This run uses the ASAP7 PDK with modified .lib files. The gates' delay, capacitance and power values were changed, so the results differ from those of the original ASAP7. The other PDK files (.lef, .gds, wire RC) are unchanged.

[config.mk]
export PLATFORM = asap7
export DESIGN_NAME = clock_alarm_core
export DESIGN_NICKNAME = d
export VERILOG_FILES = /design/src/rtl/clock_alarm_core.sv
export SDC_FILE = /design/constraint.sdc
export NUM_CORES = 1
export LEC_CHECK = 0
export BUFFER_PORTS_ARGS = -buffer_cell BUFx2_ASAP7_75t_R
export CORE_MARGIN = 1
export CORE_UTILIZATION = 50
export CORNER = WC
export CTS_CLUSTER_SIZE = 10
export DETAILED_ROUTE_END_ITERATION = 7
export GPL_TIMING_DRIVEN = 1
export PLACE_DENSITY = 0.81
export SLEW_MARGIN = 25
export SYNTH_ARGS = -nofsm -noshare
export SYNTH_HDL_FRONTEND = slang
export SYNTH_SLANG_ARGS = --single-unit
export WC_NLDM_LIB_FILES = /design/modified/asap7sc7p5t_AO_RVT_SS_nldm_211120.lib /design/modified/asap7sc7p5t_INVBUF_RVT_SS_nldm_220122.lib /design/modified/asap7sc7p5t_OA_RVT_SS_nldm_211120.lib /design/modified/asap7sc7p5t_SIMPLE_RVT_SS_nldm_211120.lib /design/modified/asap7sc7p5t_SEQ_RVT_SS_nldm_220123.lib
[constraint.sdc]
# times in ps, capacitances in fF
create_clock -name clk -period 1055 [get_ports clk]
set_input_delay 0 -clock clk [delete_from_list [all_inputs] [get_ports clk]]
set_output_delay 0 -clock clk [all_outputs]
set_load 1 [all_outputs]
[src/rtl/clock_alarm_core.sv]
// clock_alarm_core: time-of-day engine with BCD HH:MM:SS display, 12/24-hour
// mode, time-set and alarm-set modes, and an alarm with ring timeout and snooze.
//
// Ports:
//   clk, reset          system clock, asynchronous active-high reset
//   mode_time           level, selects SET_TIME (highest priority)
//   mode_alarm          level, selects SET_ALARM
//   inc_min, inc_hour   rising edges increment the field being edited
//   alarm_en            arms the alarm; low silences it
//   alarm_off           silences the alarm and cancels any snooze
//   snooze              rising edge snoozes a ringing alarm
//   disp_bcd            {h_t,h_u,m_t,m_u,s_t,s_u}; alarm HH:MM:00 in SET_ALARM
//   pm                  pm flag of the displayed value (0 in 24-hour mode)
//   alarm_out           alarm ringing
//   snooze_pending      a snooze re-trigger is armed
//   tick                one-cycle pulse per second while in RUN
//   state               0=RUN, 1=SET_TIME, 2=SET_ALARM
module clock_alarm_core #(
  parameter int unsigned TICK_DIV      = 50_000_000,
  parameter int unsigned HOUR_24       = 1,
  parameter int unsigned ALARM_TIMEOUT = 60,
  parameter int unsigned SNOOZE_MIN    = 5
) (
  input  logic        clk,
  input  logic        reset,
  input  logic        mode_time,
  input  logic        mode_alarm,
  input  logic        inc_min,
  input  logic        inc_hour,
  input  logic        alarm_en,
  input  logic        alarm_off,
  input  logic        snooze,
  output logic [23:0] disp_bcd,
  output logic        pm,
  output logic        alarm_out,
  output logic        snooze_pending,
  output logic        tick,
  output logic [1:0]  state
);

  typedef enum logic [1:0] {
    ST_RUN       = 2'd0,
    ST_SET_TIME  = 2'd1,
    ST_SET_ALARM = 2'd2
  } state_e;

  localparam int unsigned      DIV_W     = (TICK_DIV > 2) ? $clog2(TICK_DIV) : 1;
  localparam logic [DIV_W-1:0] DIV_LAST  = DIV_W'(TICK_DIV - 1);
  localparam logic [DIV_W-1:0] DIV_ONE   = DIV_W'(1);
  localparam logic [4:0]       HOUR_RST  = (HOUR_24 != 0) ? 5'd0 : 5'd12;
  localparam logic [7:0]       RING_LOAD = 8'(ALARM_TIMEOUT);
  localparam logic [6:0]       SNZ_ADD   = 7'(SNOOZE_MIN);

  // Returns {pm, hour} after one hour step with the mode's wrap rules.
  function automatic logic [5:0] hour_step(input logic [4:0] h, input logic p);
    logic [5:0] r;
    r = {p, h + 5'd1};
    if (HOUR_24 != 0) begin
      if (h == 5'd23) r = 6'd0;
    end else if (h == 5'd11) begin
      r = {~p, 5'd12};
    end else if (h == 5'd12) begin
      r = {p, 5'd1};
    end
    return r;
  endfunction

  function automatic logic [5:0] min_step(input logic [5:0] m);
    return (m == 6'd59) ? 6'd0 : m + 6'd1;
  endfunction

  function automatic logic [7:0] to_bcd(input logic [5:0] v);
    return {4'(v / 6'd10), 4'(v % 6'd10)};
  endfunction

  state_e           state_q, state_d;
  logic [DIV_W-1:0] div_q, div_d;
  logic [5:0]       sec_q, sec_d, min_q, min_d;
  logic [4:0]       hour_q, hour_d;
  logic             pm_q, pm_d;
  logic [5:0]       al_min_q, al_min_d;
  logic [4:0]       al_hour_q, al_hour_d;
  logic             al_pm_q, al_pm_d;
  logic [5:0]       snz_min_q, snz_min_d;
  logic [4:0]       snz_hour_q, snz_hour_d;
  logic             snz_pm_q, snz_pm_d;
  logic [7:0]       ring_q, ring_d;
  logic             alarm_out_q, alarm_out_d;
  logic             snooze_pending_q, snooze_pending_d;
  logic             inc_min_q, inc_min_d, inc_hour_q, inc_hour_d, snooze_q, snooze_d;

  logic       tick_w, min_edge, hour_edge, snz_edge;
  logic       at_zero, alarm_hit, snz_hit;
  logic [5:0] adv_sec, adv_min, hp, tgt_hp, tgt_min;
  logic [4:0] adv_hour;
  logic       adv_pm;
  logic [6:0] snz_sum;

  always_comb begin
    state_d          = state_q;
    div_d            = '0;
    sec_d            = sec_q;
    min_d            = min_q;
    hour_d           = hour_q;
    pm_d             = pm_q;
    al_min_d         = al_min_q;
    al_hour_d        = al_hour_q;
    al_pm_d          = al_pm_q;
    snz_min_d        = snz_min_q;
    snz_hour_d       = snz_hour_q;
    snz_pm_d         = snz_pm_q;
    ring_d           = ring_q;
    alarm_out_d      = alarm_out_q;
    snooze_pending_d = snooze_pending_q;
    inc_min_d        = inc_min;
    inc_hour_d       = inc_hour;
    snooze_d         = snooze;

    min_edge  = inc_min & ~inc_min_q;
    hour_edge = inc_hour & ~inc_hour_q;
    snz_edge  = snooze & ~snooze_q;

    case (state_q)
      ST_RUN: begin
        if (mode_time)       state_d = ST_SET_TIME;
        else if (mode_alarm) state_d = ST_SET_ALARM;
      end
      ST_SET_TIME: begin
        if (!mode_time) state_d = ST_RUN;
      end
      ST_SET_ALARM: begin
        if (mode_time)        state_d = ST_SET_TIME;
        else if (!mode_alarm) state_d = ST_RUN;
      end
      default: state_d = ST_RUN;
    endcase

    tick_w = (state_q == ST_RUN) && (div_q == DIV_LAST);
    if (state_q == ST_RUN && !tick_w) div_d = div_q + DIV_ONE;

    // Full ripple of a one-second step; used both to advance and to match.
    adv_sec  = sec_q + 6'd1;
    adv_min  = min_q;
    adv_hour = hour_q;
    adv_pm   = pm_q;
    hp       = hour_step(hour_q, pm_q);
    if (sec_q == 6'd59) begin
      adv_sec = '0;
      if (min_q == 6'd59) begin
        adv_min  = '0;
        adv_hour = hp[4:0];
        adv_pm   = hp[5];
      end else begin
        adv_min = min_q + 6'd1;
      end
    end

    if (tick_w) begin
      sec_d  = adv_sec;
      min_d  = adv_min;
      hour_d = adv_hour;
      pm_d   = adv_pm;
    end

    if (state_q != ST_SET_TIME && state_d == ST_SET_TIME) sec_d = '0;

    if (state_q == ST_SET_TIME) begin
      if (min_edge)  min_d = min_step(min_q);
      if (hour_edge) {pm_d, hour_d} = hp;
    end else if (state_q == ST_SET_ALARM) begin
      if (min_edge)  al_min_d = min_step(al_min_q);
      if (hour_edge) {al_pm_d, al_hour_d} = hour_step(al_hour_q, al_pm_q);
    end

    snz_sum = {1'b0, min_q} + SNZ_ADD;
    if (snz_sum >= 7'd60) begin
      tgt_min = 6'(snz_sum - 7'd60);
      tgt_hp  = hp;
    end else begin
      tgt_min = snz_sum[5:0];
      tgt_hp  = {pm_q, hour_q};
    end

    at_zero   = tick_w && alarm_en && (adv_sec == 6'd0);
    alarm_hit = at_zero && (adv_min == al_min_q) && (adv_hour == al_hour_q)
                && (adv_pm == al_pm_q);
    snz_hit   = at_zero && snooze_pending_q && (adv_min == snz_min_q)
                && (adv_hour == snz_hour_q) && (adv_pm == snz_pm_q);

    if (alarm_off || !alarm_en) begin
      alarm_out_d      = 1'b0;
      snooze_pending_d = 1'b0;
      ring_d           = '0;
    end else begin
      if (alarm_out_q && tick_w) begin
        ring_d = ring_q - 8'd1;
        if (ring_q == 8'd1) alarm_out_d = 1'b0;
      end
      if (snz_edge && alarm_out_q) begin
        alarm_out_d      = 1'b0;
        snooze_pending_d = 1'b1;
        snz_min_d        = tgt_min;
        snz_hour_d       = tgt_hp[4:0];
        snz_pm_d         = tgt_hp[5];
      end
      if (alarm_hit || snz_hit) begin
        alarm_out_d = 1'b1;
        ring_d      = RING_LOAD;
      end
      if (snz_hit) snooze_pending_d = 1'b0;
    end
  end

  always_ff @(posedge clk or posedge reset) begin
    if (reset) begin
      state_q          <= ST_RUN;
      div_q            <= '0;
      sec_q            <= '0;
      min_q            <= '0;
      hour_q           <= HOUR_RST;
      pm_q             <= 1'b0;
      al_min_q         <= '0;
      al_hour_q        <= HOUR_RST;
      al_pm_q          <= 1'b0;
      snz_min_q        <= '0;
      snz_hour_q       <= HOUR_RST;
      snz_pm_q         <= 1'b0;
      ring_q           <= '0;
      alarm_out_q      <= 1'b0;
      snooze_pending_q <= 1'b0;
      inc_min_q        <= 1'b0;
      inc_hour_q       <= 1'b0;
      snooze_q         <= 1'b0;
    end else begin
      state_q          <= state_d;
      div_q            <= div_d;
      sec_q            <= sec_d;
      min_q            <= min_d;
      hour_q           <= hour_d;
      pm_q             <= pm_d;
      al_min_q         <= al_min_d;
      al_hour_q        <= al_hour_d;
      al_pm_q          <= al_pm_d;
      snz_min_q        <= snz_min_d;
      snz_hour_q       <= snz_hour_d;
      snz_pm_q         <= snz_pm_d;
      ring_q           <= ring_d;
      alarm_out_q      <= alarm_out_d;
      snooze_pending_q <= snooze_pending_d;
      inc_min_q        <= inc_min_d;
      inc_hour_q       <= inc_hour_d;
      snooze_q         <= snooze_d;
    end
  end

  always_comb begin
    if (state_q == ST_SET_ALARM) begin
      disp_bcd = {to_bcd({1'b0, al_hour_q}), to_bcd(al_min_q), 8'h00};
      pm       = al_pm_q;
    end else begin
      disp_bcd = {to_bcd({1'b0, hour_q}), to_bcd(min_q), to_bcd(sec_q)};
      pm       = pm_q;
    end
  end

  assign alarm_out      = alarm_out_q;
  assign snooze_pending = snooze_pending_q;
  assign tick           = tick_w;
  assign state          = state_q;

endmodule

[asap7_excerpts/config.mk]
# From asap7/config.mk (excerpt)
# The design's config.mk overrides what is set with ?=.
export DONT_USE_CELLS          = *x1p*_ASAP7* *xp*_ASAP7*
export DONT_USE_CELLS          += SDF* ICG*
export MIN_ROUTING_LAYER       ?= M2
export MIN_CLK_ROUTING_LAYER   ?= M4
export MAX_ROUTING_LAYER       ?= M7
[asap7_excerpts/tech.lef]
# From asap7/lef/asap7_tech_1x_201209.lef (excerpt)
LAYER M2
  TYPE ROUTING ;
  DIRECTION HORIZONTAL ;
  WIDTH 0.018 ;
  PITCH 0.045 0.036 ;
END M2
LAYER M3
  TYPE ROUTING ;
  DIRECTION VERTICAL ;
  PITCH 0.036 ;
  WIDTH 0.018 ;
END M3
LAYER M4
  TYPE ROUTING ;
  DIRECTION HORIZONTAL ;
  PITCH 0.048 ;
  WIDTH 0.024 ;
END M4
LAYER M5
  TYPE ROUTING ;
  DIRECTION VERTICAL ;
  PITCH 0.048 ;
  WIDTH 0.024 ;
END M5
LAYER M6
  TYPE ROUTING ;
  DIRECTION HORIZONTAL ;
  PITCH 0.064 ;
  WIDTH 0.032 ;
END M6
LAYER M7
  TYPE ROUTING ;
  DIRECTION VERTICAL ;
  PITCH 0.064 ;
  WIDTH 0.032 ;
  TYPE ROUTING ;
  DIRECTION VERTICAL ;
END M7
# From asap7/lef/asap7sc7p5t_28_R_1x_220121a.lef (excerpt)
SITE asap7sc7p5t
  CLASS CORE ;
  SIZE 0.054 BY 0.270 ;
END asap7sc7p5t
[asap7_excerpts/setRC.tcl]
# From asap7/setRC.tcl (excerpt)
# kohm/um and fF/um, for estimates until the routed wires are extracted.
set_layer_rc -layer M2 -resistance 4.62311E-02 -capacitance 1.84542E-01
set_layer_rc -layer M3 -resistance 3.63251E-02 -capacitance 1.53955E-01
set_layer_rc -layer M4 -resistance 2.03083E-02 -capacitance 1.89434E-01
set_layer_rc -layer M5 -resistance 1.93005E-02 -capacitance 1.71593E-01
set_layer_rc -layer M6 -resistance 1.18619E-02 -capacitance 1.76146E-01
set_layer_rc -layer M7 -resistance 1.25311E-02 -capacitance 1.47030E-01
set_wire_rc -signal -resistance 3.23151E-02 -capacitance 1.73323E-01
set_wire_rc -clock -resistance 5.13971E-02 -capacitance 1.44549E-01
[asap7_excerpts/modified/cells.lib]
/* modified .lib (not the original values) */
/* Excerpt of the modified library that the flow read. It holds, for a selection of cell families,
   the type with the most total area after synthesis (run 1). Some cells of the worst setup path
   after layout (run 1) are included. Delay tables are given for some arcs of that path, cut to the
   rows and columns near its slews and loads. Where several tables fit an arc's edges, the slowest
   sets its delay; tables that set no delay on this path are left out. The other tables are samples,
   cut to their first index points. Units and nominal conditions, the same in each file, are given
   once. Other cells, attributes and tables are omitted. */
/* /design/modified/asap7sc7p5t_AO_RVT_SS_nldm_211120.lib (modified) */
library (asap7sc7p5t_AO_RVT_SS_nldm_211120) {
  delay_model : table_lookup;
  capacitive_load_unit (1,ff);
  leakage_power_unit : "1pW";
  time_unit : "1ps";
  voltage_unit : "1V";
  nom_voltage : 0.63;
  lu_table_template (delay_template_7x7_x1) {
    variable_1 : input_net_transition;
    variable_2 : total_output_net_capacitance;
  }
  cell (AO21x1_ASAP7_75t_R) {
    area : 0.08748;
    leakage_power () {
      value : 2185.93;
    }
    pin (Y) {
      direction : output;
      function : "(A1 * A2) + (B)";
    }
    pin (A1) {
      direction : input;
      capacitance : 0.540231;
      rise_capacitance : 0.540231;
      fall_capacitance : 0.532413;
    }
    pin (A2) {
      direction : input;
      capacitance : 0.554665;
      rise_capacitance : 0.554415;
      fall_capacitance : 0.554665;
    }
    pin (B) {
      direction : input;
      capacitance : 0.555598;
      rise_capacitance : 0.551608;
      fall_capacitance : 0.555598;
    }
  }
  cell (AOI21x1_ASAP7_75t_R) {
    area : 0.11664;
    pin (Y) {
      direction : output;
      function : "(!A1 * !B) + (!A2 * !B)";
      timing () {
        related_pin : "B";
        timing_sense : negative_unate;
        timing_type : combinational;
        when : "(A1 * !A2)";
        cell_rise (delay_template_7x7_x1) {
          index_1 ("20, 40, 80");
          index_2 ("0.36, 0.72");
          values ( \
            "19.797, 22.5959", \
            "24.8361, 28.5301", \
            "31.0712, 36.0773" \
          );
        }
      }
    }
    pin (A1) {
      direction : input;
      capacitance : 1.08092;
      rise_capacitance : 1.07185;
      fall_capacitance : 1.08092;
    }
    pin (A2) {
      direction : input;
      capacitance : 0.92962;
      rise_capacitance : 0.92962;
      fall_capacitance : 0.927258;
    }
    pin (B) {
      direction : input;
      capacitance : 1.11967;
      rise_capacitance : 1.11967;
      fall_capacitance : 1.11745;
    }
  }
}
/* /design/modified/asap7sc7p5t_INVBUF_RVT_SS_nldm_220122.lib (modified) */
library (asap7sc7p5t_INVBUF_RVT_SS_nldm_211120) {
  lu_table_template (delay_template_7x7_x1) {
    variable_1 : input_net_transition;
    variable_2 : total_output_net_capacitance;
  }
  cell (BUFx2_ASAP7_75t_R) {
    area : 0.0729;
    leakage_power () {
      value : 2376.23;
    }
    pin (Y) {
      direction : output;
      function : "A";
      timing () {
        related_pin : "A";
        timing_sense : positive_unate;
        timing_type : combinational;
        cell_fall (delay_template_7x7_x1) {
          index_1 ("40, 80");
          index_2 ("2.88, 5.76, 11.52");
          values ( \
            "49.5565, 58.2909, 74.2211", \
            "62.2166, 71.2871, 87.4718" \
          );
        }
      }
    }
    pin (A) {
      direction : input;
      capacitance : 0.622995;
      rise_capacitance : 0.622995;
      fall_capacitance : 0.622841;
    }
  }
  cell (INVx1_ASAP7_75t_R) {
    area : 0.04374;
    leakage_power () {
      value : 891.019;
    }
    pin (Y) {
      direction : output;
      function : "!A";
      timing () {
        related_pin : "A";
        timing_sense : negative_unate;
        timing_type : combinational;
        cell_rise (delay_template_7x7_x1) {
          index_1 ("5, 10");
          index_2 ("0.72, 1.44, 2.88");
          values ( \
            "11.6252, 17.1093, 27.9381", \
            "13.6954, 19.2174, 30.0586" \
          );
        }
      }
    }
    pin (A) {
      direction : input;
      capacitance : 0.746608;
      rise_capacitance : 0.746608;
      fall_capacitance : 0.745764;
    }
  }
}
/* /design/modified/asap7sc7p5t_OA_RVT_SS_nldm_211120.lib (modified) */
library (asap7sc7p5t_OA_RVT_SS_nldm_211120) {
  lu_table_template (delay_template_7x7_x1) {
    variable_1 : input_net_transition;
    variable_2 : total_output_net_capacitance;
  }
  cell (OA22x2_ASAP7_75t_R) {
    area : 0.1458;
    pin (Y) {
      direction : output;
      function : "(A1 * B1) + (A1 * B2) + (A2 * B1) + (A2 * B2)";
      timing () {
        related_pin : "B2";
        timing_sense : positive_unate;
        timing_type : combinational;
        when : "(A1 * !A2 * !B1)";
        cell_fall (delay_template_7x7_x1) {
          index_1 ("20, 40");
          index_2 ("5.76, 11.52");
          values ( \
            "87.0898, 110.176", \
            "96.6782, 119.784" \
          );
        }
      }
    }
    pin (A1) {
      direction : input;
      capacitance : 0.515619;
      rise_capacitance : 0.511412;
      fall_capacitance : 0.515619;
    }
    pin (A2) {
      direction : input;
      capacitance : 0.554532;
      rise_capacitance : 0.554465;
      fall_capacitance : 0.554532;
    }
    pin (B1) {
      direction : input;
      capacitance : 0.469965;
      rise_capacitance : 0.469965;
      fall_capacitance : 0.469566;
    }
    pin (B2) {
      direction : input;
      capacitance : 0.523607;
      rise_capacitance : 0.523607;
      fall_capacitance : 0.518304;
    }
  }
  cell (OAI21x1_ASAP7_75t_R) {
    area : 0.11664;
    leakage_power () {
      value : 2462.88;
    }
    pin (Y) {
      direction : output;
      function : "(!A1 * !A2) + (!B)";
    }
    pin (A1) {
      direction : input;
      capacitance : 1.0488;
      rise_capacitance : 1.0488;
      fall_capacitance : 1.03885;
    }
    pin (A2) {
      direction : input;
      capacitance : 0.891854;
      rise_capacitance : 0.891854;
      fall_capacitance : 0.889949;
    }
    pin (B) {
      direction : input;
      capacitance : 1.19091;
      rise_capacitance : 1.18997;
      fall_capacitance : 1.19091;
    }
  }
}
/* /design/modified/asap7sc7p5t_SIMPLE_RVT_SS_nldm_211120.lib (modified) */
library (asap7sc7p5t_SIMPLE_RVT_SS_nldm_211120) {
  lu_table_template (delay_template_7x7_x1) {
    variable_1 : input_net_transition;
    variable_2 : total_output_net_capacitance;
  }
  power_lut_template (power_template_7x7_x1) {
    variable_1 : input_transition_time;
    variable_2 : total_output_net_capacitance;
  }
  cell (AND3x1_ASAP7_75t_R) {
    area : 0.08748;
    leakage_power () {
      value : 2065.69;
    }
    pin (Y) {
      direction : output;
      function : "(A * B * C)";
      timing () {
        related_pin : "A";
        timing_sense : positive_unate;
        timing_type : combinational;
        cell_rise (delay_template_7x7_x1) {
          index_1 ("80, 160");
          index_2 ("1.44, 2.88");
          values ( \
            "67.5733, 79.9876", \
            "83.0411, 95.6984" \
          );
        }
      }
      internal_power () {
        related_pin : "C";
        rise_power (power_template_7x7_x1) {
          index_1 ("5, 10, 20");
          index_2 ("0.72, 1.44, 2.88");
          values ( \
            "0.0783479, 0.0812593, 0.0842529", \
            "0.0764781, 0.0793249, 0.0823155", \
            "0.0738736, 0.0765401, 0.0794665" \
          );
        }
      }
    }
    pin (A) {
      direction : input;
      capacitance : 0.537695;
      rise_capacitance : 0.536105;
      fall_capacitance : 0.537695;
    }
    pin (B) {
      direction : input;
      capacitance : 0.50091;
      rise_capacitance : 0.50091;
      fall_capacitance : 0.491944;
    }
    pin (C) {
      direction : input;
      capacitance : 0.500136;
      rise_capacitance : 0.500136;
      fall_capacitance : 0.489437;
    }
  }
  cell (NAND2x1_ASAP7_75t_R) {
    area : 0.08748;
    leakage_power () {
      value : 815.92;
    }
    pin (Y) {
      direction : output;
      function : "(!A) + (!B)";
      timing () {
        related_pin : "A";
        timing_sense : negative_unate;
        timing_type : combinational;
        cell_rise (delay_template_7x7_x1) {
          index_1 ("5, 10");
          index_2 ("0.72, 1.44");
          values ( \
            "25.9655, 34.1988", \
            "28.8176, 37.1216" \
          );
        }
      }
    }
    pin (A) {
      direction : input;
      capacitance : 0.980393;
      rise_capacitance : 0.980393;
      fall_capacitance : 0.945965;
    }
    pin (B) {
      direction : input;
      capacitance : 0.979911;
      rise_capacitance : 0.979813;
      fall_capacitance : 0.979911;
    }
  }
  cell (NOR2x1_ASAP7_75t_R) {
    area : 0.08748;
    leakage_power () {
      value : 1582.46;
    }
    pin (Y) {
      direction : output;
      function : "(!A * !B)";
      timing () {
        related_pin : "B";
        timing_sense : negative_unate;
        timing_type : combinational;
        cell_rise (delay_template_7x7_x1) {
          index_1 ("40, 80");
          index_2 ("1.44, 2.88, 5.76");
          values ( \
            "36.2636, 49.8964, 74.6766", \
            "45.62, 64.0737, 92.2371" \
          );
        }
      }
    }
    pin (A) {
      direction : input;
      capacitance : 0.883793;
      rise_capacitance : 0.858306;
      fall_capacitance : 0.883793;
    }
    pin (B) {
      direction : input;
      capacitance : 0.898315;
      rise_capacitance : 0.898315;
      fall_capacitance : 0.896695;
    }
  }
  cell (OR3x1_ASAP7_75t_R) {
    area : 0.08748;
    leakage_power () {
      value : 1586.3;
    }
    pin (Y) {
      direction : output;
      function : "(A) + (B) + (C)";
    }
    pin (A) {
      direction : input;
      capacitance : 0.477786;
      rise_capacitance : 0.477786;
      fall_capacitance : 0.477142;
    }
    pin (B) {
      direction : input;
      capacitance : 0.444486;
      rise_capacitance : 0.438749;
      fall_capacitance : 0.444486;
    }
    pin (C) {
      direction : input;
      capacitance : 0.444939;
      rise_capacitance : 0.437166;
      fall_capacitance : 0.444939;
    }
  }
  cell (OR4x1_ASAP7_75t_R) {
    area : 0.10206;
    pin (Y) {
      direction : output;
      function : "(A) + (B) + (C) + (D)";
      timing () {
        related_pin : "B";
        timing_sense : positive_unate;
        timing_type : combinational;
        cell_fall (delay_template_7x7_x1) {
          index_1 ("5, 10, 20");
          index_2 ("0.72, 1.44");
          values ( \
            "60.0245, 67.0828", \
            "60.9952, 68.072", \
            "62.9956, 70.0787" \
          );
        }
      }
    }
    pin (A) {
      direction : input;
      capacitance : 0.48197;
      rise_capacitance : 0.48197;
      fall_capacitance : 0.479518;
    }
    pin (B) {
      direction : input;
      capacitance : 0.443596;
      rise_capacitance : 0.438028;
      fall_capacitance : 0.443596;
    }
    pin (C) {
      direction : input;
      capacitance : 0.440092;
      rise_capacitance : 0.433214;
      fall_capacitance : 0.440092;
    }
    pin (D) {
      direction : input;
      capacitance : 0.456703;
      rise_capacitance : 0.448303;
      fall_capacitance : 0.456703;
    }
  }
  cell (TIEHIx1_ASAP7_75t_R) {
    area : 0.04374;
    leakage_power () {
      value : 1.32037;
    }
    pin (H) {
      direction : output;
      function : "1";
    }
  }
  cell (XNOR2x2_ASAP7_75t_R) {
    area : 0.16038;
    leakage_power () {
      value : 4854.34;
    }
    pin (Y) {
      direction : output;
      function : "(A * B) + (!A * !B)";
      timing () {
        related_pin : "B";
        timing_sense : negative_unate;
        timing_type : combinational;
        when : "!A";
        cell_fall (delay_template_7x7_x1) {
          index_1 ("10, 20, 40, 80");
          index_2 ("1.44, 2.88, 5.76");
          values ( \
            "55.5784, 61.4683, 70.9505", \
            "58.7491, 64.627, 74.1234", \
            "64.4337, 70.3212, 79.8086", \
            "72.5477, 78.4012, 87.8866" \
          );
        }
      }
      internal_power () {
        related_pin : "B";
        when : "!A";
        rise_power (power_template_7x7_x1) {
          index_1 ("5, 10, 20");
          index_2 ("1.44, 2.88, 5.76");
          values ( \
            "0.607267, 0.615931, 0.624318", \
            "0.60171, 0.610192, 0.618611", \
            "0.596229, 0.60476, 0.613221" \
          );
        }
      }
    }
    pin (A) {
      direction : input;
      capacitance : 0.784906;
      rise_capacitance : 0.784198;
      fall_capacitance : 0.784906;
    }
    pin (B) {
      direction : input;
      capacitance : 0.747148;
      rise_capacitance : 0.747148;
      fall_capacitance : 0.673074;
    }
  }
}
/* /design/modified/asap7sc7p5t_SEQ_RVT_SS_nldm_220123.lib (modified) */
library (asap7sc7p5t_SEQ_RVT_SS_nldm_220123) {
  lu_table_template (delay_template_7x7) {
    variable_1 : input_net_transition;
    variable_2 : total_output_net_capacitance;
  }
  power_lut_template (passive_power_template_7x1) {
    variable_1 : input_transition_time;
  }
  cell (DFFASRHQNx1_ASAP7_75t_R) {
    area : 0.37908;
    leakage_power () {
      value : 5966.54;
    }
    pin (QN) {
      direction : output;
      function : "IQN";
      timing () {
        related_pin : "CLK";
        timing_sense : non_unate;
        timing_type : rising_edge;
        cell_fall (delay_template_7x7) {
          index_1 ("40, 80");
          index_2 ("0.72, 1.44, 2.88");
          values ( \
            "120.62, 132.774, 151.251", \
            "134.94, 147.142, 165.62" \
          );
        }
      }
    }
    pin (CLK) {
      direction : input;
      capacitance : 0.407943;
      rise_capacitance : 0.407943;
      fall_capacitance : 0.407392;
      internal_power () {
        when : "(!D * !RESETN * !SETN * !QN)";
        rise_power (passive_power_template_7x1) {
          index_1 ("5, 10, 20");
          values ( \
            "0.201655, 0.200161, 0.197796" \
          );
        }
      }
    }
    pin (D) {
      direction : input;
      capacitance : 0.496142;
      rise_capacitance : 0.496142;
      fall_capacitance : 0.490391;
    }
    pin (RESETN) {
      direction : input;
      capacitance : 0.661783;
      rise_capacitance : 0.661783;
      fall_capacitance : 0.659002;
    }
    pin (SETN) {
      direction : input;
      capacitance : 0.964825;
      rise_capacitance : 0.964825;
      fall_capacitance : 0.964346;
    }
    ff (IQN,IQNN) {
      clear : "!SETN";
      clocked_on : "CLK";
      next_state : "!D";
      preset : "!RESETN";
    }
  }
}
(results with the modified .lib)
---- The excerpt's cells in the synthesized netlist (run 1) ----
cells by type
  library cell                   number  total area (um^2)
  DFFASRHQNx1                    82      31.085
  XNOR2x2                        33      5.293
  AND3x1                         54      4.724
  NAND2x1                        44      3.849
  OR3x1                          43      3.762
  AO21x1                         38      3.324
  OAI21x1                        26      3.033
  NOR2x1                         34      2.974
  BUFx2                          38      2.770
  AOI21x1                        21      2.449
  INVx1                          52      2.274
  OR4x1                          22      2.245
  OA22x2                         1       0.146
  TIEHIx1                        1       0.044
  types not in the excerpt (24)  172     19.727
  all cells                      661     87.699

---- Worst setup path after layout (run 1), arc by arc ----
With extracted wires. A load is pins plus wire; the timer also models wire resistance, so a delay can differ from the table's value at that load.
start of the path
  kind .................................... register to register
  clock arrival at the launching flip-flop .. 112.8 ps
arc by arc
  library cell  pins       edge in and out  input wire delay (ps)  input transition (ps)  fanout  load (fF)  cell delay (ps)
  DFFASRHQNx1   CLK -> QN  rise -> fall     0.0                    45.3                   2       1.19       130.5
  BUFx2         A -> Y     fall -> fall     0.1                    53.2                   14      10.90      75.9
  NOR2x1        B -> Y     fall -> rise     1.9                    72.5                   4       2.43       55.8
  AND4x1        C -> Y     rise -> rise     0.2                    74.3                   7       6.45       114.8
  AND3x1        A -> Y     rise -> rise     1.1                    125.7                  2       1.80       79.4
  OA21x2        A2 -> Y    rise -> rise     0.2                    44.3                   2       1.64       63.4
  XNOR2x2       B -> Y     rise -> fall     0.1                    36.2                   1       0.70       60.3
  OR4x1         B -> Y     fall -> fall     0.1                    16.6                   1       0.71       62.2
  OA22x2        B2 -> Y    fall -> fall     0.1                    25.1                   16      11.06      108.9
  OA211x2       C -> Y     fall -> fall     3.4                    104.2                  1       1.22       133.7
  AOI21x1       B -> Y     fall -> rise     0.1                    36.4                   1       0.59       26.2
end of the path
  arrival time ............................ 1031.1 ps
  data required time ...................... 1126.2 ps
  setup slack ............................. 95.1 ps

(results with the modified .lib)
==> flow_summary.json, run 1 <==
{
  "vdd_drop_max_v": 0.000999,
  "dieArea_um2": 232,
  "cts_root_buf": "BUFx4",
  "wire_per_inst_um": 2.03,
  "report.final.slew_viol_count": 0,
  "netlist-cell-type-count": 38,
  "pre_cts_ws_ps": 115,
  "power.leakage_nw": 1390,
  "stdcell_count": 907,
  "hold_path.class": "input pin to register",
  "ys_ff_latch": 82,
  "clk_pin_slew_ps": 45,
  "slowest_delay_ps": 134,
  "slew_headroom": 0.378,
  "yosysWarnings": 1,
  "layout_common_cells": "BUFx2, DFFASRHQNx1, TIEHIx1",
  "p_int_mw": 0.179,
  "tns_ps": 0,
  "netlist_area_um2": 87.7,
  "postCtsHoldBufs": 29,
  "grt_max_degree": 47,
  "gp_congestion": 0.646,
  "yosys-top-cells-area": "DFFASRHQNx1, XNOR2x2, AND3x1",
  "status": "finished, final reports clean",
  "postPlaceCellArea_um2": 95.4,
  "clock_sinks": 82,
  "drt_iter0_markers": 252,
  "critPathLaunchType": "register",
  "start_util": 0.514,
  "syn-instance-count": 661,
  "drc": 0,
  "ant_nets": 0,
  "crit_buf_inv": 1,
  "switching_power_mw": 0.112,
  "grt_pass1_vias": 6086,
  "clock_power_share": 0.155,
  "row_count": 48,
  "dpl.cell_count": 860,
  "area_growth_pct": 13.4,
  "drtPass1Iterations": 4,
  "grt_usage": 0.0987,
  "final_common_cell": "BUFx2",
  "swShare": 0.384,
  "final_area_um2": 99.5,
  "synthArstFlopShare": 1.00,
  "cts_buffers": 9,
  "cts_buffer_depth": 2,
  "layout.nets": 815,
  "dp_hpwl_mm": 1.37,
  "post-synth-top-area-cell": "DFFASRHQNx1",
  "diodes": 0,
  "core_area_um2": 171,
  "post-cts-setup-buffers": 0,
  "ios": 39,
  "cp_slowest_cell": "OA211x2",
  "path_delay_family": "compound AO/OA/AOI/OAI gates",
  "die_y_um": 15.2,
  "yosysTopAreaCellShare": 0.354,
  "layout-drive-gt1-share": 0.321,
  "cts_tree": "built",
  "yosysSeqAreaShare": 0.354,
  "p_seq_frac": 0.270,
  "p_comb_frac": 0.576,
  "grt_pass1_wl_mm": 2.96,
  "rsz0062_at_grt": "no",
  "powerDensity_nw_per_um2": 2950,
  "path_max_fanout": 16,
  "vias_per_cell": 7.48,
  "worst_pin_slew_ps": 199,
  "required_ps": 1126,
  "grt_overflow": 0,
  "synth_area_per_cell_um2": 0.133,
  "cp-end-kind": "register",
  "die_x_um": 15.2,
  "clock.fmax_mhz": 1040,
  "arrival_ps": 1031,
  "layout_setup_ws_ps": 95.1,
  "cts_max_level": 3,
  "synth_ff_type": "DFFASRHQNx1",
  "drv_cap": 0,
  "layout_min_cycle_time_ps": 960,
  "drt-total-wl_mm": 1.84,
  "critical_path_class": "register to register",
  "skew_ps": 8.94,
  "worstPathCellList": "BUFx2 -> NOR2x1 -> AND4x1 -> AND3x1 -> OA21x2 -> XNOR2x2 -> OR4x1 -> OA22x2 -> OA211x2 -> AOI21x1",
  "setup_viol": 0,
  "port_buffers": 34,
  "insertion_delay_ps": 114,
  "via_count": 6787,
  "final_hold_viol_count": 0,
  "period_share": 0.910
}
[synthesized netlist by cell type (all sizes together) (2+ instances only)]
| library cell | count |
|---|---|
| OA211 | 18 |
| AO32 | 8 |
| AO221 | 4 |
| BUF | 42 |
| XOR2 | 15 |
| AO21 | 38 |
| AND5 | 2 |
| AND2 | 34 |
| INV | 52 |
| OR3 | 43 |
| OAI22 | 2 |
| AO22 | 2 |
| XNOR2 | 33 |
| AND4 | 12 |
| NOR2 | 34 |
| OR2 | 18 |
| OR4 | 22 |
| AND3 | 54 |
| AOI21 | 21 |
| NAND2 | 45 |
| NOR3 | 4 |
| OAI21 | 26 |
| DFFASRHQN | 82 |
| OR5 | 9 |
| AOI211 | 3 |
| OA21 | 27 |
| NAND3 | 3 |
[per-layer routing]
layer  part of all wire  vias up  wire length [um]  track usage
M1                    -     2514                 -            -
M2                 0.35     3736               646        0.227
M3                 0.52      483               949        0.202
M4                 0.11       46               202       0.0271
M5                0.021        4                39       0.0247
M6                    0        4                 0            0
M7               0.0011        -                 2            0
[power by group through the flow]
stage	clock network, mW	registers [mW]	logic [mW]
after floorplan	0	0.0746	0.145
after global placement	0	0.0801	0.164
after detailed placement	0	0.0806	0.165
after CTS	0.0455	0.0789	0.167
after global routing	0.0480	0.0803	0.175
final	0.0453	0.0790	0.169
[flip-flops by register name, indices dropped and copies added, names as in the netlist]
| signal | flops |
|---|---|
| div_q | 26 |
| ring_q | 8 |
| al_min_q | 6 |
| min_q | 6 |
| sec_q | 6 |
| snz_min_q | 6 |
| al_hour_q | 5 |
| hour_q | 5 |
| snz_hour_q | 5 |
| state | 2 |
| alarm_out | 1 |
| inc_hour_q | 1 |
| inc_min_q | 1 |
| pm_q | 1 |
| snooze_pending | 1 |
| snooze_q | 1 |
| snz_pm_q | 1 |
[path summary, 6_finish.rpt]
kind / cells past startpoint / slack (ps) / from / to
max reg2reg: 10 / 95 / min_q[4]$_DFF_PP0_ / ring_q[2]$_DFFE_PP0P_
min: 5 / 7 / inc_min / inc_min_q$_DFF_PP0_
max in group asynchronous: 6 / 946 / reset / div_q[16]$_DFF_PP0_
max: 10 / 95 / min_q[4]$_DFF_PP0_ / ring_q[2]$_DFFE_PP0P_
min in group asynchronous: 6 / 20 / reset / div_q[18]$_DFF_PP0_
min reg2reg: 1 / 113 / snz_hour_q[4]$_DFFE_PP0P_ / snz_hour_q[4]$_DFFE_PP0P_
[worst register-to-register path: stages, from the launching register on]
cell and delay (ps):
DFFASRHQNx1 130, BUFx2 76, NOR2x1 58, AND4x1 115, AND3x1 80, OA21x2 64
XNOR2x2 60, OR4x1 62, OA22x2 109, OA211x2 137, AOI21x1 26
[layout make-up]
cell class | instances | area (um2)
Multi-Input combinational cell | 483 | 51.0
Inverter | 52 | 2.30
Timing Repair Buffer | 92 | 6.82
Clock inverter | 4 | 0.350
Tie cell | 86 | 3.76
Clock buffer | 12 | 1.37
Fill cell | 858 | 71.3
Tap cell | 96 | 2.80
Sequential cell | 82 | 31.1
[stage by stage]
step / hold WS, ps / total power [mW] / utilization
5_1_grt: 0.0565 / 0.303 / 0.582
3_3_place_gp: 10.9 / 0.244 / 0.558
6_report: 7.38 / 0.293 / 0.582
4_1_cts: 0.273 / 0.292 / 0.582
3_5_place_dp: 10.7 / 0.246 / 0.558
2_1_floorplan: -24.5 / 0.220 / -
[kinds of logic after synthesis]
logic type	synth area share
and+or+nand+nor	0.295
DFF	0.354
xor gates and xnor gates	0.0878
AOI/OAI and AO/OA	0.198
buffers and inverters	0.0635
other	0.000998
No activity file was read; power rests on OpenSTA's default activity.
==> inputs of run 2 (changes only) <==
==> constraint.sdc (replaced) <==
# times in ps, capacitances in fF
create_clock -name clk -period 1055 [get_ports clk]
set_input_delay 0 -clock clk [delete_from_list [all_inputs] [get_ports clk]]
set_output_delay 0 -clock clk [all_outputs]
set_load 2 [all_outputs]
(results with the modified .lib)
==> run 2 against run 1 <==
  * Via count rose by 0.24%
  * Power increased by 3.7%
  * Largest power group unchanged
  * Hold slack improved by 2.3 ps
  * Final cell count grew 0.11%
  * Non-clock buffer count rose by 1
  * Final area increased by 0.51%
  * Combinational power increased by 2%
  * Clock power grew 13%
  * Die area is the same
==> flow_summary.json, run 2 (synthesized netlist as in run 1, its figures left out) <==
{
  "slowest_delay_ps": 133,
  "report.final.slew_viol_count": 0,
  "ant_nets": 0,
  "via_count": 6803,
  "layout_common_cells": "BUFx2, DFFASRHQNx1, TIEHIx1",
  "diodes": 0,
  "drtPass1Iterations": 4,
  "ios": 39,
  "tns_ps": 0,
  "critPathLaunchType": "register",
  "hold_path.class": "input pin to register",
  "grt_max_degree": 47,
  "clock_sinks": 82,
  "port_buffers": 34,
  "critical_path_class": "register to register",
  "grt_overflow": 0,
  "rsz0062_at_grt": "no",
  "cp-end-kind": "register",
  "drc": 0,
  "cts_max_level": 3,
  "fin_hold_ws_ps": 9.70,
  "fillers": 882,
  "core_area_um2": 171,
  "insertion_delay_ps": 115,
  "worstPathCellList": "BUFx2 -> NOR2x1 -> AND4x1 -> AND3x1 -> OA21x2 -> XNOR2x2 -> OR4x1 -> OA22x2 -> OA211x2 -> AOI21x1",
  "wire_per_inst_um": 2.07,
  "vdd_drop_max_v": 0.00108,
  "final_hold_viol_count": 0,
  "postPlaceCellArea_um2": 95.4,
  "arrival_ps": 1037,
  "grt_pass1_wl_mm": 3.03,
  "status": "finished, final reports clean",
  "drt-total-wl_mm": 1.88,
  "clock.fmax_mhz": 1040,
  "period_share": 0.914,
  "drt_iter0_markers": 235,
  "start_util": 0.514,
  "dp_hpwl_mm": 1.40,
  "layout_min_cycle_time_ps": 965,
  "die_x_um": 15.2,
  "grt_usage": 0.101,
  "area_growth_pct": 14.0,
  "required_ps": 1127,
  "final_common_cell": "BUFx2",
  "clk_pin_slew_ps": 48,
  "grt_pass1_vias": 6258,
  "largest-register": "div_q",
  "row_count": 48,
  "die_y_um": 15.2,
  "largest_reg_flops": 26,
  "cts_tree": "built",
  "path_max_fanout": 16,
  "layout.nets": 816,
  "power.leakage_nw": 1400,
  "slew_headroom": 0.355,
  "vias_per_cell": 7.49,
  "skew_ps": 10.3,
  "dieArea_um2": 232,
  "cts_buffers": 9,
  "layout-drive-gt1-share": 0.321,
  "worst_pin_slew_ps": 206,
  "final_area_um2": 100,
  "cts_buffer_depth": 2,
  "cts_root_buf": "BUFx4",
  "gp_congestion": 0.649,
  "reg.largest.list": "div_q x26, ring_q x8",
  "setup_viol": 0,
  "powerDensity_nw_per_um2": 3040,
  "drv_cap": 0,
  "cp_slowest_cell": "OA211x2"
}
-- run 2: power by group --
| group | internal (mW) | switching [mW] | leakage [nW] | total, mW |
|---|---|---|---|---|
| registers | 0.0618 | 0.0173 | 267 | 0.0795 |
| logic | 0.0996 | 0.0726 | 1090 | 0.173 |
| clock network | 0.0207 | 0.0306 | 43.8 | 0.0513 |
-- run 2: cell type report --
class                      count  area, um2  area share
clock buffer                  11       1.44      0.0144
inverter                      52       2.30      0.0230
timing repair buffer          93       6.90      0.0690
sequential                    82       31.1       0.311
multi-input combinational    483       51.0       0.510
tie                           86       3.76      0.0376
tap                           96       2.80      0.0280
clock inverter                 5      0.714     0.00715
-- run 2: worst max-delay path: cells and delay by family, from the launching register on --
| family | cells | cell delay, ps |
|---|---|---|
| xor gates and xnor gates | 1 | 61 |
| buffers and inverters | 1 | 77 |
| AOI/OAI and AO/OA | 4 | 332 |
| and+or+nand+nor | 4 | 319 |
| DFF | 1 | 131 |
-- run 2: path summary, 6_finish.rpt --
path / startpoint / to / slack, ps / cells after the start
setup reg to reg: min_q[4]$_DFF_PP0_ / ring_q[2]$_DFFE_PP0P_ / 90 / 10
hold / removal: alarm_off / ring_q[0]$_DFFE_PP0P_ / 10 / 6
min in group asynchronous: reset / div_q[25]$_DFF_PP0_ / 15 / 6
max in group asynchronous: reset / al_hour_q[2]$_DFFE_PP0P_ / 942 / 6
hold reg to reg: snz_hour_q[4]$_DFFE_PP0P_ / snz_hour_q[4]$_DFFE_PP0P_ / 112 / 1
setup / recovery: min_q[4]$_DFF_PP0_ / ring_q[2]$_DFFE_PP0P_ / 90 / 10
-- run 2: through the flow --
step,worst slack (ps),std cells,total power [mW],util
2_1_floorplan,147,745,0.224,-
3_3_place_gp,131,858,0.248,0.558
3_5_place_dp,114,860,0.251,0.558
4_1_cts,102,908,0.303,0.585
5_1_grt,74.9,908,0.313,0.585
6_report,90.2,908,0.304,0.585
-- run 2: repair_timing --
action / CTS / global route
endpoints found under the hold margin: 63 / 0
hold buffers: 32 / 0
setup buffers: 0 / 0
-- run 2: per-layer routing --
metal / up-vias / wire length (um) / track usage
M1: 2516 / - / -
M2: 3743 / 624 / 0.221
M3: 480 / 998 / 0.219
M4: 64 / 208 / 0.0249
M5: 0 / 50 / 0.0254
M6: 0 / 0 / 0
M7: - / 0 / 0
==> inputs of run 3 (changes only) <==
Settings changed: ABC_AREA from default to 1, CORE_ASPECT_RATIO from default to 0.5.
(results with the modified .lib)
==> run 3 against run 2 <==
  * Register-to-register slack gained 33 ps
  * Sequential share of layout area grew 0.64 points
  * Setup slack lost 36 ps
  * Clock skew shrank 1.4 ps
  * Final area shrank 2.0%
==> flow_summary.json, run 3 <==
{
  "worstPathCellList": "NOR2x2 -> INVx4 -> AO21x2 -> AND2x4 -> AOI21x1 -> NAND2x2 -> AOI21x1 -> XOR2x2 -> NOR2x1 -> NOR2x2 -> NOR2x2 -> NOR2x1 -> XOR2x2 -> BUFx2",
  "slew_headroom": 0.330,
  "port_buffers": 34,
  "vias_per_cell": 7.07,
  "period_share": 0.949,
  "synth_ff_type": "DFFASRHQNx1",
  "wire_per_inst_um": 1.87,
  "rsz0062_at_grt": "no",
  "ios": 39,
  "skew_ps": 8.91,
  "post-cts-setup-buffers": 0,
  "tns_ps": 0,
  "grt_max_degree": 37,
  "final_common_cell": "INVx1",
  "ys_ff_latch": 82,
  "layout-drive-gt1-share": 0.274,
  "row_count": 34,
  "gp_congestion": 0.622,
  "largest-register": "div_q",
  "grt_overflow": 0,
  "required_ps": 1055,
  "final_hold_viol_count": 0,
  "layout.nets": 841,
  "critical_path_class": "register to output port",
  "syn-instance-count": 690,
  "grt_pass1_vias": 5723,
  "cts_root_buf": "BUFx4",
  "drtPass1Iterations": 4,
  "diodes": 0,
  "ys_top_cells_by_count": "INVx1, DFFASRHQNx1, NOR2x1",
  "clock_sinks": 82,
  "wl_m2_um": 631,
  "synth.most_common_cell": "INVx1",
  "clk_pin_slew_ps": 40,
  "cts_buffer_depth": 2,
  "postPlaceCellArea_um2": 94.7,
  "synthArstFlopShare": 1.00,
  "netlist_area_um2": 87.5,
  "die_x_um": 20.7,
  "cts_max_level": 3,
  "yosysTopAreaCellShare": 0.355,
  "routed-wl-m4_um": 193,
  "hold_path.class": "input pin to register",
  "slowest_delay_ps": 167,
  "synth_area_per_cell_um2": 0.127,
  "drc": 0,
  "drt-total-wl_mm": 1.69,
  "dp_hpwl_mm": 1.32,
  "cp-end-kind": "output port",
  "arrival_ps": 1001,
  "drt_iter0_markers": 179,
  "dieArea_um2": 235,
  "netlist-cell-type-count": 41,
  "worst_pin_slew_ps": 214,
  "powerDensity_nw_per_um2": 2300,
  "fin_hold_ws_ps": 2.56,
  "via_count": 6394,
  "setup_viol": 0,
  "cp_common_cell": "NOR2x2",
  "path_max_fanout": 16,
  "status": "finished, final reports clean",
  "yosysWarnings": 1,
  "cp_slowest_cell": "DFFASRHQNx1",
  "largest_reg_flops": 26,
  "yosysSeqAreaShare": 0.355,
  "final_core_util": 0.571,
  "vdd_drop_max_v": 0.000713,
  "layout_setup_ws_ps": 54.0,
  "final_area_um2": 97.9,
  "power.leakage_nw": 1470,
  "path_delay_family": "simple AND/OR/NAND/NOR gates",
  "grt_usage": 0.0907,
  "core_area_um2": 172,
  "ant_nets": 0,
  "yosys-top-cells-area": "DFFASRHQNx1, XOR2x2, NOR2x1",
  "cts_buffers": 9,
  "area_growth_pct": 11.9,
  "crit_buf_inv": 2,
  "drv_cap": 0,
  "insertion_delay_ps": 109,
  "grt_pass1_wl_mm": 2.75,
  "cts_tree": "built",
  "post-synth-top-area-cell": "DFFASRHQNx1",
  "die_y_um": 11.4,
  "critPathLaunchType": "register",
  "layout_common_cells": "INVx1, NOR2x1, DFFASRHQNx1, TIEHIx1, AND3x1",
  "layout_min_cycle_time_ps": 1001,
  "pre_cts_ws_ps": 135,
  "clock.fmax_mhz": 999,
  "reg.largest.list": "div_q x26, ring_q x8",
  "start_util": 0.510,
  "report.final.slew_viol_count": 0,
  "dr_wl_m3_um": 834
}
## run 3: cell count changes in the layout (fill, tap and decap cells not counted), sizes merged, moves of 18 or more
cell and delta:
XNOR2 -28, AND3 +26, OAI21 -21, OR3 -34
XOR2 +32, AOI21 +21, AND2 +18, BUF -27
NAND2 -34, OR4 -21, AO21 +20, NOR2 +53
INV +66
## run 3: kinds of logic (layout without fill, tap and decap cells)
group,Yosys count,in the layout,synth area share
compound gates,151,151,0.185
simple gates,266,266,0.282
flops,82,82,0.355
xor+xnor,52,52,0.0955
other cells,2,86,0.00100
buf+inv,137,199,0.0813
## run 3: final timing paths
path                                          startpoint                  endpoint  slack (ps)  cells after the start
worst max-delay path                  state[1]$_DFF_PP0_              disp_bcd[10]          54                     14
worst min-delay path                           alarm_off  snz_min_q[1]$_DFFE_PP0P_           3                      5
worst max register to register      sec_q[1]$_DFFE_PP0P_     ring_q[4]$_DFFE_PP0P_         124                     12
worst min register to register  snz_min_q[3]$_DFFE_PP0P_  snz_min_q[3]$_DFFE_PP0P_         114                      1
max in group asynchronous                          reset        snooze_q$_DFF_PP0_         887                      7
min in group asynchronous                          reset   al_min_q[0]$_DFFE_PP0P_          17                      6
## run 3: metrics by stage
| step | std cells | total power [mW] |
|---|---|---|
| after floorplan | 774 | 0.170 |
| after global placement | 862 | 0.184 |
| after detailed placement | 864 | 0.186 |
| after CTS | 904 | 0.225 |
| after global routing | 904 | 0.233 |
| final | 904 | 0.225 |
## run 3: report_power, final
group          internal, mW  leakage (nW)  switching (mW)
Sequential           0.0519           249         0.00842
Combinational        0.0707          1190          0.0537
Clock                0.0155          27.9          0.0237
## run 3: tightest hold or removal path: cells and delay by family
family                 cells  cell delay (ps)
AND/OR/NAND/NOR            2               68
buffers and inverters      2               48
AO/OA/AOI/OAI              1               31
## run 3: metal layers
layer | vias to the layer above | GRT usage | share of wire
M1 | 2447 | - | -
M2 | 3500 | 0.215 | 0.37
M3 | 405 | 0.186 | 0.49
M4 | 42 | 0.0247 | 0.11
M5 | 0 | 0.0159 | 0.020
M6 | 0 | 0 | 0
M7 | - | 0 | 0
## run 3: what timing repair did
| action | CTS | global route |
|---|---|---|
| hold buffers | 25 | 0 |
| resized for setup | 0 | 0 |
| hold endpoints to repair | 58 | 0 |
## run 3: cell type report
type                    count  area [um2]
tie cells                  86        3.76
multi-input cells         469        49.2
flip-flops and latches     82        31.1
repair buffers             64        4.94
well taps                  68        1.98
clock inverters             2      0.0875
clock buffers              13        1.34
inverters                 120        5.50
fillers                   885        73.6
